File: config.mk
export PLATFORM = ihp-sg13g2
export DESIGN_NAME = product_accumulator
export DESIGN_NICKNAME = d
export VERILOG_FILES = /design/src/rtl/product_accumulator.sv
export SDC_FILE = /design/constraint.sdc
export NUM_CORES = 1
export LEC_CHECK = 0
export BUFFER_PORTS_ARGS = -buffer_cell sg13g2_buf_2
export CAP_MARGIN = 20
export CORE_MARGIN = 17
export CORE_UTILIZATION = 45
export CTS_CLUSTER_DIAMETER = 30
export DETAILED_ROUTE_END_ITERATION = 8
export GPL_TIMING_DRIVEN = 0
export HOLD_SLACK_MARGIN = 0.1
export PLACE_DENSITY = 0.67
export SLEW_MARGIN = 20
export SYNTH_ARGS = -nofsm -noshare
export SYNTH_HDL_FRONTEND = slang
export SYNTH_SLANG_ARGS = --single-unit
File: constraint.sdc
create_clock -name clk -period 1.9 [get_ports clk]
set_input_delay 0.19 -clock clk [delete_from_list [all_inputs] [get_ports clk]]
set_output_delay 0.19 -clock clk [all_outputs]
set_load 0.02 [all_outputs]
File: src/rtl/product_accumulator.sv
// Dot-product accumulator behind the unstallable quarter-square multiplier.
// Issue tokens ride a delay line alongside the multiplier so each product is summed when it lands on p.
module product_accumulator #(
   parameter int ACC_BITS = 24,
   parameter int LEN_BITS = 8,
   parameter int LATENCY  = 2
) (
   input  logic                clk,
   input  logic                rst,
   input  logic                issue_valid,
   input  logic                issue_sgnd,
   input  logic                issue_last,
   output logic                issue_ready,
   input  logic [15:0]         p,
   output logic [ACC_BITS-1:0] sum,
   output logic [LEN_BITS-1:0] sum_count,
   output logic                sum_overflow,
   output logic                sum_valid,
   input  logic                sum_ready
);

   // Stage 0 captures the issue edge; stage LATENCY is the one lined up with p.
   logic [LATENCY:0] v_pipe, s_pipe, l_pipe;
   logic             dv, ds, dl, done, last_in_flight;

   logic [ACC_BITS-1:0] acc, base, ext, new_acc;
   logic [ACC_BITS:0]   add_full;
   logic [LEN_BITS-1:0] cnt, new_cnt;
   logic                ovf, first, sgn_ovf, elem_ovf, new_ovf;

   assign dv   = v_pipe[LATENCY];
   assign ds   = s_pipe[LATENCY];
   assign dl   = l_pipe[LATENCY];
   assign done = dv & dl;

   // Blocking a new vector end until the previous one has landed keeps the
   // result register free whenever a completion reaches the tail.
   assign last_in_flight = |(v_pipe & l_pipe);
   assign issue_ready    = ~last_in_flight & (~sum_valid | sum_ready);

   assign ext      = ds ? {{(ACC_BITS-16){p[15]}}, p} : {{(ACC_BITS-16){1'b0}}, p};
   assign base     = first ? '0 : acc;
   assign add_full = {1'b0, base} + {1'b0, ext};
   assign new_acc  = add_full[ACC_BITS-1:0];
   assign sgn_ovf  = (base[ACC_BITS-1] == ext[ACC_BITS-1]) &
                     (new_acc[ACC_BITS-1] != base[ACC_BITS-1]);
   assign elem_ovf = ds ? sgn_ovf : add_full[ACC_BITS];
   assign new_ovf  = (~first & ovf) | elem_ovf;
   assign new_cnt  = first ? LEN_BITS'(1) : ((&cnt) ? cnt : cnt + LEN_BITS'(1));

   always_ff @(posedge clk or posedge rst) begin
      if (rst) begin
         v_pipe <= '0;
         s_pipe <= '0;
         l_pipe <= '0;
      end else begin
         v_pipe <= {v_pipe[LATENCY-1:0], issue_valid & issue_ready};
         s_pipe <= {s_pipe[LATENCY-1:0], issue_sgnd};
         l_pipe <= {l_pipe[LATENCY-1:0], issue_last};
      end
   end

   always_ff @(posedge clk or posedge rst) begin
      if (rst) begin
         acc   <= '0;
         cnt   <= '0;
         ovf   <= 1'b0;
         first <= 1'b1;
      end else if (dv) begin
         acc   <= new_acc;
         cnt   <= new_cnt;
         ovf   <= new_ovf;
         first <= dl;
      end
   end

   always_ff @(posedge clk or posedge rst) begin
      if (rst) begin
         sum          <= '0;
         sum_count    <= '0;
         sum_overflow <= 1'b0;
         sum_valid    <= 1'b0;
      end else if (done) begin
         sum          <= new_acc;
         sum_count    <= new_cnt;
         sum_overflow <= new_ovf;
         sum_valid    <= 1'b1;
      end else if (sum_ready) begin
         sum_valid    <= 1'b0;
      end
   end

endmodule

== After elaboration in Yosys (flattened, before gate mapping) ==
Cells that the tools add are included.

* Reduce and logical (&&, ||, !) cells: 3
* Equal/unequal tests: 2
* $add $sub $neg: 2
* Bitwise logic cells: 11
* Muxes and demuxes: 7

{| class="wikitable"
|+ Operators with widths
! cell !! count
|-
| 2-to-1 mux 24 bit || 2
|-
| adder 24 x 24 -> 25 bit || 1
|-
| 2-to-1 mux 8 bit || 2
|-
| adder 8 x 1 -> 8 bit, second input constant || 1
|-
| AND reduction 8 bit || 1
|-
| AND 1 bit || 5
|-
| AND 3 bit || 1
|-
| 2-to-1 mux 1 bit || 3
|-
| inverter 1 bit || 3
|-
| OR reduction 3 bit || 1
|-
| bitwise OR 1 bit || 2
|-
| nonzero test 2 bit || 1
|-
| equality test 1 bit || 1
|-
| != test 1 bit || 1
|}

* Logic and storage cells: 36
* Bits in registers: 77
* Output and inout port bits: 35

== Logic depth before layout (Yosys ltp) ==
Gate-level depths: netlist of the first run.

* Depth in word-level cells: 6
* Mapped depth: 14

== Least setup slack after synthesis of the first run ==
No wires, ideal clock.

* Path kind: register to register
* Start: register first
* End: register sum[17]
* Path slack: 0.197 ns
* Cell stages (with the launch flop): 12
* Data arrival time: 1.576 ns
* Required time: 1.774 ns
* Cell sequence: dfrbpq_1 -> buf_16 -> and2_2 -> xnor2_1 -> and4_1 -> a221oi_1 -> or2_2 -> buf_8 -> and4_1 -> nor4_1 -> xnor2_1 -> o21ai_1

* Cells in the longest elaborated chain, start to end: 2

{| class="wikitable"
|+ RTL lines
! element !! line !! RTL
|-
| from (decl) || 29 || <nowiki>logic ovf, first, sgn_ovf, elem_ovf, new_ovf;</nowiki>
|-
| from (signal assigned) || 73 || <nowiki>first <= dl;</nowiki>
|-
| 2-to-1 mux 24 bit || 42 || <nowiki>assign base = first ? '0 : acc;</nowiki>
|-
| adder 24 x 24 -> 25 bit || 43 || <nowiki>assign add_full = {1'b0, base} + {1'b0, ext};</nowiki>
|-
| to (signal assigned) || 84 || <nowiki>sum <= new_acc;</nowiki>
|-
| to (decl) || 15 || <nowiki>output logic [ACC_BITS-1:0] sum,</nowiki>
|}

No other way between the ends.
A chain may end at the register's enable or synchronous reset.

== Worst setup path in the final report of the first run ==
* Start: register first
* End: register sum_overflow

* Cells in the longest elaborated chain, start to end: 6

{| class="wikitable"
|+ RTL lines
! element !! line !! RTL
|-
| 2-to-1 mux 24 bit || 42 ||
|-
| adder 24 x 24 -> 25 bit || 43 ||
|-
| != test 1 bit || 46 || <nowiki>(new_acc[ACC_BITS-1] != base[ACC_BITS-1]);</nowiki>
|-
| AND 1 bit || 45 || <nowiki>assign sgn_ovf = (base[ACC_BITS-1] == ext[ACC_BITS-1]) &</nowiki>
|-
| 2-to-1 mux 1 bit || 47 || <nowiki>assign elem_ovf = ds ? sgn_ovf : add_full[ACC_BITS];</nowiki>
|-
| bitwise OR 1 bit * || 48 || <nowiki>assign new_ovf = (~first & ovf) | elem_ovf;</nowiki>
|-
| to (signal assigned) || 86 || <nowiki>sum_overflow <= new_ovf;</nowiki>
|-
| to (decl) || 17 || <nowiki>output logic sum_overflow,</nowiki>
|}

Every way passes the cells marked *; elsewhere a longest branch is shown, timed or not.

==> results of run 1 <==
per-layer routing:
metal	share of wire	wire length [um]	global-route usage
Metal5	0.0047	124	0
Metal4	0.076	2015	0.006008
Metal3	0.44	11620	0.1643
Metal2	0.48	12830	0.2561
power breakdown:
group	internal, uW	switching, uW	total, uW
registers	2990	222	3210
clock network	1260	553	1820
logic	1430	1820	3240
final cells by class:
type,count,area [um^2]
plain buffers,63,794.7
clock buffers,17,749.3
clock inverters,3,16.33
fillers,1231,9279
inverters,35,192.3
multi-input cells,564,5726
flip-flops and latches,77,3776
repair buffers,164,1686
worst register-to-register path: cells and delay by family (launching register included):
| family | cells | stage delay [ps] |
|---|---|---|
| buf+inv | 11 | 1010 |
| compound gates | 4 | 520 |
| flops | 1 | 200 |
| simple gates | 1 | 60 |
state kept, by name, indices dropped and copies added, names as in the netlist:
signal / count
cnt: 8
sum_overflow: 1
first: 1
sum_valid: 1
ovf: 1
v_pipe: 3
l_pipe: 3
s_pipe: 3
acc: 24
sum_count: 8
sum: 24
metrics by stage:
step,cell area [um^2],setup slack (ps),util,TNS [ps]
6_report,12940,-7.769,0.5824,-13.70
5_1_grt,12940,-109.0,0.5824,-1088
4_1_cts,12500,-0.1386,0.5626,-0.1386
3_5_place_dp,11180,-1459,0.5033,-60990
3_3_place_gp,10720,-501.4,0.4824,-37290
2_1_floorplan,10280,164.3,-,0
logic make-up (layout without fill, tap and decap cells):
logic type	count (synthesis)	after routing
and+or+nand+nor	301	301
xor gates and xnor gates	36	36
buffers and inverters	102	282
muxes	8	8
AOI/OAI and AO/OA	219	219
DFF	77	77
path summary, 6_finish.rpt:
check,depth (start not counted),to,startpoint
max,16,sum_overflow$_DFFE_PP0P_,first$_DFFE_PP1P_
min,3,sum[1]$_DFFE_PP0P_,p[1]
max reg2reg,16,sum_overflow$_DFFE_PP0P_,first$_DFFE_PP1P_
min reg2reg,0,s_pipe[2]$_DFF_PP0_,s_pipe[1]$_DFF_PP0_
max in group asynchronous,6,l_pipe[1]$_DFF_PP0_,rst
min in group asynchronous,4,sum[23]$_DFFE_PP0P_,rst
layout by cell type, fill, tap and decap left out, drive strengths merged, types with 12 or more instances in the layout:
cell	netlist	routed
xnor2	19	19
buf	67	240
a21o	19	19
nand4	12	12
or2	13	13
a221oi	16	16
a21oi	69	69
a22oi	22	22
inv	35	38
nand2b	13	13
nor2b	13	13
nor3	23	23
nand2	87	87
dfrbpq	77	77
o21ai	93	93
nor2	46	46
nand3	34	34
and2	18	18
xor2	17	17
timing repair:
item                                    CTS  global route
endpoints found under the setup margin   62            34
setup buffers                            22            27
pin swaps                                21            56
endpoints found under the hold margin     4             0
gates resized for setup                  58            43
hold buffers                              4             0
==> flow_summary.json, run 1 <==
{
  "finClkSkew_ps": 16.18,
  "slew_headroom": 0.8758,
  "reg2reg_slack_ps": -8,
  "synth_xor_area_frac": 0.05082,
  "gp_congestion": 0.4858,
  "hp-class": "in -> reg",
  "dp.cells": 855,
  "ys_seq_area_frac": 0.3669,
  "fin_nets": 944,
  "final-setup-viol-count": 3,
  "drtIter0Drc": 496,
  "clk_latency_ps": 310,
  "taps": 0,
  "synthTopCellsByArea": "dfrbpq_1, o21ai_1, nand2_1",
  "boundaryPins": 57,
  "via_count": 6254,
  "gr-total-overflow": 0,
  "rows": 39,
  "vdd_drop_max_mv": 11.17,
  "synth_seq_cells": 77,
  "grt_pass1_wl_um": 40630,
  "cts_tree": "done",
  "cp.arrival_ps": 2090,
  "power.total_uw": 8268,
  "start_util": 0.4628,
  "numClockSinks": 77,
  "num_antenna_cells": 0,
  "drive_gt1_frac": 0.1831,
  "fp.dieH_um": 185.2,
  "maxCapViolCount": 0,
  "fanout_violations": 1,
  "synth_compound_area_frac": 0.2127,
  "drv_slew": 0,
  "worst_slack_ps": -7.769,
  "drc": 0,
  "hold_violations": 0,
  "cp_common_cell": "buf_16",
  "syn_nets": 765,
  "synthMuxAreaShare": 0.01429,
  "leakage_uw": 0.6675,
  "synth_cells": 743,
  "fin_crit_sh": 1.004,
  "critPathBufInv": 11,
  "synth-simple-area-share": 0.2614,
  "netlist_area_um2": 10280,
  "syn_area_per_cell_um2": 13.84,
  "wl_per_cell_um": 28.80,
  "yosysWarnings": 1,
  "wirelength_um": 26580,
  "synth_cell_type_count": 37,
  "hpwl_um": 19740,
  "crit_path_end_kind": "flop",
  "path_class": "reg -> reg",
  "firstDrtPassIters": 5,
  "crit_fanout": 8,
  "violations": "max-fanout violations, negative setup slack",
  "crit_path_max_incr_delay_ps": 210,
  "grt_use_total": 0.1040,
  "grt_pass1_vias": 5922,
  "synth_top_flop_cell": "dfrbpq_1",
  "antenna_left": 0,
  "crit_slowest_cell": "a221oi_1",
  "dieArea_um2": 34280,
  "clockRootBuffer": "buf_8",
  "die_x_um": 185.2,
  "hold_slack_ps": 137.6,
  "grt_max_degree": 17,
  "rsz0062_at_grt": "yes",
  "fmax_ghz": 0.5242,
  "fin_cells": 923,
  "synth_area_leader_cell": "dfrbpq_1",
  "clk_pin_slew_ps": 30,
  "worstPathCellList": "buf_16 > buf_16 > buf_16 > buf_16 > buf_16 > buf_8 > buf_4 > buf_8 > buf_8 > a21oi_2 > buf_4 > a21o_1 > nand2_1 > a221oi_1 > buf_2 > o21ai_1",
  "core_um2": 22220,
  "synthMostInstantiatedCell": "o21ai_1",
  "cp-start-kind": "flop",
  "cts_made_buffers": 17,
  "worstPathRequired_ps": 2090,
  "port_buffers": 48,
  "outcome": "complete, but fails checks",
  "viasPerCell": 6.776,
  "layout_min_cycle_time_ps": 1908,
  "area_growth_pct": 25.85,
  "synth_top_area_frac": 0.3669,
  "antenna_found_initial": 0,
  "synth_common_cells": "o21ai_1, nand2_1, dfrbpq_1, a21oi_1, nor2_1",
  "h-tree-depth": 4,
  "cts_buffer_depth": 2,
  "cellPowerDensity_nw_per_um2": 639.0,
  "worst_pin_slew_ps": 311.5,
  "crit_family": "buffers and inverters",
  "synth_comb_area_leader": "simple AND/OR/NAND/NOR gates"
}
(Power assumes the default switching activity.)
==> run 2, diff against run 1 <==
--- a/config.mk
+++ b/config.mk
@@ -7,13 +7,15 @@
 export LEC_CHECK = 0
 export BUFFER_PORTS_ARGS = -buffer_cell sg13g2_buf_2
 export CAP_MARGIN = 20
+export CORE_ASPECT_RATIO = 0.9
 export CORE_MARGIN = 17
-export CORE_UTILIZATION = 45
+export CORE_UTILIZATION = 55
 export CTS_CLUSTER_DIAMETER = 30
 export DETAILED_ROUTE_END_ITERATION = 8
 export GPL_TIMING_DRIVEN = 0
 export HOLD_SLACK_MARGIN = 0.1
-export PLACE_DENSITY = 0.67
+export PLACE_DENSITY = 0.8
+export SKIP_LAST_GASP = 1
 export SLEW_MARGIN = 20
 export SYNTH_ARGS = -nofsm -noshare
 export SYNTH_HDL_FRONTEND = slang
==> run 2 against run 1 <==
  * The flow still finishes with violations (max-fanout violations, negative setup slack)
  * Clock skew shrank 2.5 ps
  * Worst setup slack worse by 15 ps
  * First-iteration DRC count increased by 5.2%
  * Critical endpoint is now sum[13]$_DFFE_PP0P_
  * Largest cell class unchanged
  * Largest power group is now sequential cells
  * Highest routed layer unchanged
==> flow_summary.json, run 2 (synthesis gave the netlist of run 1 again) <==
{
  "fmax_ghz": 0.5202,
  "maxCapViolCount": 0,
  "cp-start-kind": "flop",
  "rows": 33,
  "cellPowerDensity_nw_per_um2": 642.7,
  "ff_latch_area_um2": 3785,
  "die_x_um": 178.1,
  "violations": "max-fanout violations, negative setup slack",
  "gr-total-overflow": 0,
  "drive_gt1_frac": 0.1712,
  "fin_nets": 950,
  "gp_congestion": 0.4947,
  "antenna_found_initial": 0,
  "clk_latency_ps": 300,
  "clockRootBuffer": "buf_8",
  "dieArea_um2": 29160,
  "pre_cts_slack_ps": -1127,
  "start_util": 0.5743,
  "fin_crit_sh": 1.012,
  "h-tree-depth": 4,
  "taps": 0,
  "drc": 0,
  "crit_fanout": 8,
  "grt_max_degree": 17,
  "critPathBufInv": 6,
  "slew_headroom": 0.8873,
  "viasPerCell": 6.916,
  "fanout_violations": 1,
  "multi_input_area_um2": 5683,
  "drv_slew": 0,
  "drtIter0Drc": 522,
  "area_growth_pct": 24.90,
  "vdd_drop_max_mv": 15.90,
  "worstPathCellList": "buf_16 > inv_1 > buf_2 > buf_4 > o21ai_1 > buf_1 > buf_1 > nand2_1 > o21ai_1 > nand2_1 > a221oi_1 > or4_1 > nand4_1",
  "fillers": 811,
  "clk_pin_slew_ps": 30,
  "path_class": "reg -> reg",
  "hp-class": "in -> reg",
  "numClockSinks": 77,
  "crit_path_max_incr_delay_ps": 250,
  "cts_buffer_depth": 2,
  "crit_family": "compound AO/OA/AOI/OAI gates",
  "crit_slowest_cell": "a221oi_1",
  "port_buffers": 48,
  "worstPathRequired_ps": 2050,
  "leakage_uw": 0.4217,
  "layout_min_cycle_time_ps": 1922,
  "final_common_cell": "buf_1",
  "crit_path_end_kind": "flop",
  "worst_pin_slew_ps": 282.5,
  "fp.dieH_um": 163.7,
  "mostFrequentLayoutCells": "buf_1, o21ai_1, nand2_1",
  "firstDrtPassIters": 5,
  "boundaryPins": 57,
  "hold_violations": 0,
  "grt_pass1_vias": 5964,
  "wirelength_um": 25820,
  "cts_made_buffers": 17,
  "finClkSkew_ps": 13.66,
  "outcome": "complete, but fails checks",
  "cp.arrival_ps": 2070,
  "worst_slack_ps": -22.29,
  "wl_per_cell_um": 27.79,
  "biggestRegsByFlops": "acc (24), sum (24)",
  "rsz0062_at_grt": "yes",
  "antenna_left": 0,
  "via_count": 6425,
  "grt_use_total": 0.1185,
  "num_antenna_cells": 0,
  "grt_pass1_wl_um": 39590,
  "final-setup-viol-count": 1,
  "hpwl_um": 19060,
  "utilization": 0.7173,
  "core_um2": 17900,
  "cts_tree": "done"
}
run 2: cell count changes in the layout (fill, tap and decap cells not counted), sizes merged:
| cell | before | now |
|---|---|---|
| buf | 240 | 246 |
run 2: area by class of cell:
class / count / share of cell area
plain buffers: 62 / 0.06019
clock buffers: 17 / 0.05835
clock inverters: 3 / 0.001272
inverters: 35 / 0.01498
multi-input cells: 564 / 0.4425
flip-flops and latches: 77 / 0.2947
repair buffers: 171 / 0.1280
run 2: routing by layer:
metal / up-vias / routed length, um / track usage
Metal1: 3032 / - / -
Metal4: 15 / 2511 / 0.002800
Metal5: - / 112 / 0
Metal2: 2946 / 12140 / 0.3011
Metal3: 432 / 11060 / 0.1835
run 2: worst paths after layout:
| kind | endpoint | depth (start not counted) | from | slack, ps |
|---|---|---|---|---|
| setup / recovery | sum[13]$_DFFE_PP0P_ | 13 | first$_DFFE_PP1P_ | -20 |
| hold / removal | sum[1]$_DFFE_PP0P_ | 3 | p[1] | 130 |
| hold reg to reg | s_pipe[1]$_DFF_PP0_ | 0 | s_pipe[0]$_DFF_PP0_ | 180 |
| max in group asynchronous | sum[18]$_DFFE_PP0P_ | 6 | rst | 790 |
| min in group asynchronous | sum[19]$_DFFE_PP0P_ | 3 | rst | 380 |
| setup reg to reg | sum[13]$_DFFE_PP0P_ | 13 | first$_DFFE_PP1P_ | -20 |
run 2: what timing repair did:
item	CTS	global route
pin swaps	19	33
hold endpoints to repair	4	0
gates resized for setup	50	42
endpoints found under the setup margin	60	42
hold buffers	4	0
setup buffers	26	29
cloned	0	0
run 2: power breakdown:
part | switching [uW] | internal, uW
registers | 236 | 3000
clock network | 550 | 1260
logic | 1800 | 1400
run 2: metrics by stage:
step / setup TNS [ps] / hold slack (ps) / cells / area [um^2] / power, uW
finish: -22.29 / 129.3 / 929 / 12840 / 8253
global route: -906.3 / 124.5 / 929 / 12840 / 8656
CTS: 0 / 118.8 / 905 / 12460 / 7980
detailed placement: -42550 / 184.5 / 855 / 11180 / 5961
global placement: -32520 / 184.4 / 791 / 10720 / 5745
floorplan: 0 / 183.6 / 743 / 10280 / 5100
run 2: worst min-delay path: stages:
cell	delay [ps]
buf_8	60
xor2_1	80
o21ai_1	60
==> run 3, diff against run 2 <==
--- a/config.mk
+++ b/config.mk
@@ -7,9 +7,10 @@
 export LEC_CHECK = 0
 export BUFFER_PORTS_ARGS = -buffer_cell sg13g2_buf_2
 export CAP_MARGIN = 20
-export CORE_ASPECT_RATIO = 0.9
+export CORE_ASPECT_RATIO = 0.7
 export CORE_MARGIN = 17
 export CORE_UTILIZATION = 55
+export CTS_BUF_LIST = sg13g2_buf_8
 export CTS_CLUSTER_DIAMETER = 30
 export DETAILED_ROUTE_END_ITERATION = 8
 export GPL_TIMING_DRIVEN = 0
==> run 3 against run 2 <==
  * The run still ends with max-fanout violations, negative setup slack unresolved
  * Via count decreased by 0.16%
  * Critical path depth increased by 1
  * Maximum frequency decreased by 2.3%
  * Worst hold slack improved by 11 ps
  * Register-to-register slack got worse by 50 ps
  * Routed wire length increased by 5.0%
  * Core utilization decreased by 1.1 points
  * Clock-buffer cell count unchanged
  * Critical endpoint is now acc[22]$_DFFE_PP0P_
  * Largest cell class unchanged
  * Highest routed layer unchanged
==> flow_summary.json, run 3 (synthesis gave the netlist of run 1 again) <==
{
  "wl_per_cell_um": 29.09,
  "violations": "max-fanout violations, negative setup slack",
  "leakage_uw": 0.4126,
  "r2r-end": "acc[22]$_DFFE_PP0P_",
  "path_class": "reg -> reg",
  "crit_path_end_kind": "flop",
  "finClkSkew_ps": 8.621,
  "start_util": 0.5764,
  "dieArea_um2": 29300,
  "reg2reg_from": "first$_DFFE_PP1P_",
  "fin_nets": 953,
  "grt_pass1_wl_um": 40780,
  "hp-start": "sum_ready",
  "outcome": "complete, but fails checks",
  "area_growth_pct": 22.59,
  "cp-start-kind": "flop",
  "cts_tree": "done",
  "reg2reg_slack_ps": -70,
  "drc": 0,
  "use_metal3": 0.2070,
  "clkPwrFrac": 0.146,
  "slew_headroom": 0.8800,
  "viasPerCell": 6.883,
  "grt.busiest_layer": "Metal2",
  "internal_power_uw": 5099,
  "worst_slack_ps": -68.06,
  "fmax_ghz": 0.5081,
  "metal4_usage": 0.005399,
  "hpwl_um": 19930,
  "cellPowerDensity_nw_per_um2": 608.3,
  "taps": 0,
  "final-setup-viol-count": 10,
  "dr_wl_metal4_um": 2479,
  "final_common_cell": "buf_1",
  "grt_pass1_vias": 5995,
  "die_x_um": 197.4,
  "fp.dieH_um": 148.4,
  "hold_violations": 0,
  "clk_latency_ps": 240,
  "worstPathRequired_ps": 2000,
  "vdd_drop_max_mv": 7.431,
  "fin_crit_sh": 1.036,
  "hp-class": "in -> reg",
  "drv_slew": 0,
  "grt_max_degree": 17,
  "drtIter0Drc": 688,
  "layout_min_cycle_time_ps": 1968,
  "switching_share": 0.3349,
  "metal2_usage": 0.2814,
  "h-tree-depth": 4,
  "hold_end": "sum_valid$_DFFE_PP0P_",
  "antenna_found_initial": 0,
  "clk_pin_slew_ps": 40,
  "mostFrequentLayoutCells": "buf_1, o21ai_1, nand2_1",
  "p_seq_frac": 0.420,
  "gp_congestion": 0.5000,
  "gr-total-overflow": 0,
  "worst_pin_slew_ps": 300.8,
  "biggestRegsByFlops": "acc (24), sum (24)",
  "boundaryPins": 57,
  "fanout_violations": 1,
  "grt_use_total": 0.1212,
  "wirelength_um": 27120,
  "crit_fanout": 8,
  "wl_metal2_um": 11840,
  "dr_wl_metal3_um": 12730,
  "power.total_uw": 7668,
  "num_antenna_cells": 0,
  "core_um2": 17840,
  "via_count": 6415,
  "p_switching_uw": 2568,
  "antenna_left": 0,
  "rows": 29,
  "port_buffers": 48,
  "maxCapViolCount": 0,
  "cts_buffer_depth": 2,
  "drive_gt1_frac": 0.1706,
  "fillers": 871,
  "firstDrtPassIters": 5,
  "cts_made_buffers": 17,
  "final.setup.tns_ps": -294.6,
  "power.share.combinational": 0.434,
  "rsz0062_at_grt": "yes",
  "numClockSinks": 77,
  "hold_depth": 2,
  "r2r_cells": 14,
  "cp.arrival_ps": 2070,
  "clockRootBuffer": "buf_8"
}
run 3: through the flow:
stage | std cells | hold WS [ps] | utilization | cell area, um^2 | setup slack, ps
floorplan | 743 | 183.6 | - | 10280 | 164.3
global placement | 791 | 187.1 | 0.6009 | 10720 | -446.7
detailed placement | 854 | 184.2 | 0.6265 | 11170 | -1374
CTS | 900 | 134.5 | 0.6804 | 12140 | 4.807
global route | 932 | 128.0 | 0.7066 | 12600 | -137.2
finish | 932 | 140.7 | 0.7066 | 12600 | -68.06
run 3: worst max path at each step:
stage,from,end,slack [ps],cells after the start
after CTS,acc[5]$_DFFE_PP0P_,acc[12]$_DFFE_PP0P_,5,13
after floorplan,rst,acc[0]$_DFFE_PP0P_,160,1
after detailed placement,first$_DFFE_PP1P_,acc[15]$_DFFE_PP0P_,-1370,18
final,first$_DFFE_PP1P_,acc[22]$_DFFE_PP0P_,-70,14
after global placement,rst,acc[6]$_DFFE_PP0P_,-450,2
after global routing,first$_DFFE_PP1P_,acc[22]$_DFFE_PP0P_,-140,14
run 3: cell type report:
class / instances / area (um^2) / area share
clock inverter: 3 / 16.33 / 0.001296
timing repair buffer: 174 / 1731 / 0.1373
multi-input combinational: 564 / 5683 / 0.4508
sequential: 77 / 3778 / 0.2997
buffer: 62 / 803.8 / 0.06377
inverter: 35 / 192.3 / 0.01526
clock buffer: 17 / 401.0 / 0.03181
run 3: critical path: stages (launching register included):
cell and delay, ps:
dfrbpq_2 220, buf_16 90, buf_16 70, buf_16 70, buf_16 70, buf_16 70
buf_16 70, buf_16 70, nand3_1 100, or4_1 250, buf_1 90, o21ai_1 250
or4_1 170, a221oi_1 100, a221oi_1 150
run 3: repair_timing:
| item | 4_1_cts | 5_1_grt |
|---|---|---|
| hold endpoints to repair | 3 | 0 |
| gates cloned | 0 | 0 |
| setup buffers | 26 | 34 |
| hold buffers | 3 | 0 |
| gates resized for setup | 55 | 35 |
| pin swaps | 24 | 54 |
| setup endpoints to repair | 60 | 46 |
run 3: power groups by stage:
| stage | sequential, uW | combinational (uW) | clock [uW] |
|---|---|---|---|
| 6_report | 3220 | 3320 | 1120 |
| 4_1_cts | 3210 | 2990 | 1130 |
| 2_1_floorplan | 3330 | 1770 | 0 |
| 3_5_place_dp | 3220 | 2770 | 0 |
| 3_3_place_gp | 3210 | 2550 | 0 |
| 5_1_grt | 3260 | 3570 | 1200 |
run 3: metal layers:
metal   part of all wire  vias up
Metal1                 -     3027
Metal2              0.44     2922
Metal3              0.47      452
Metal4             0.091       14
Metal5            0.0027        -
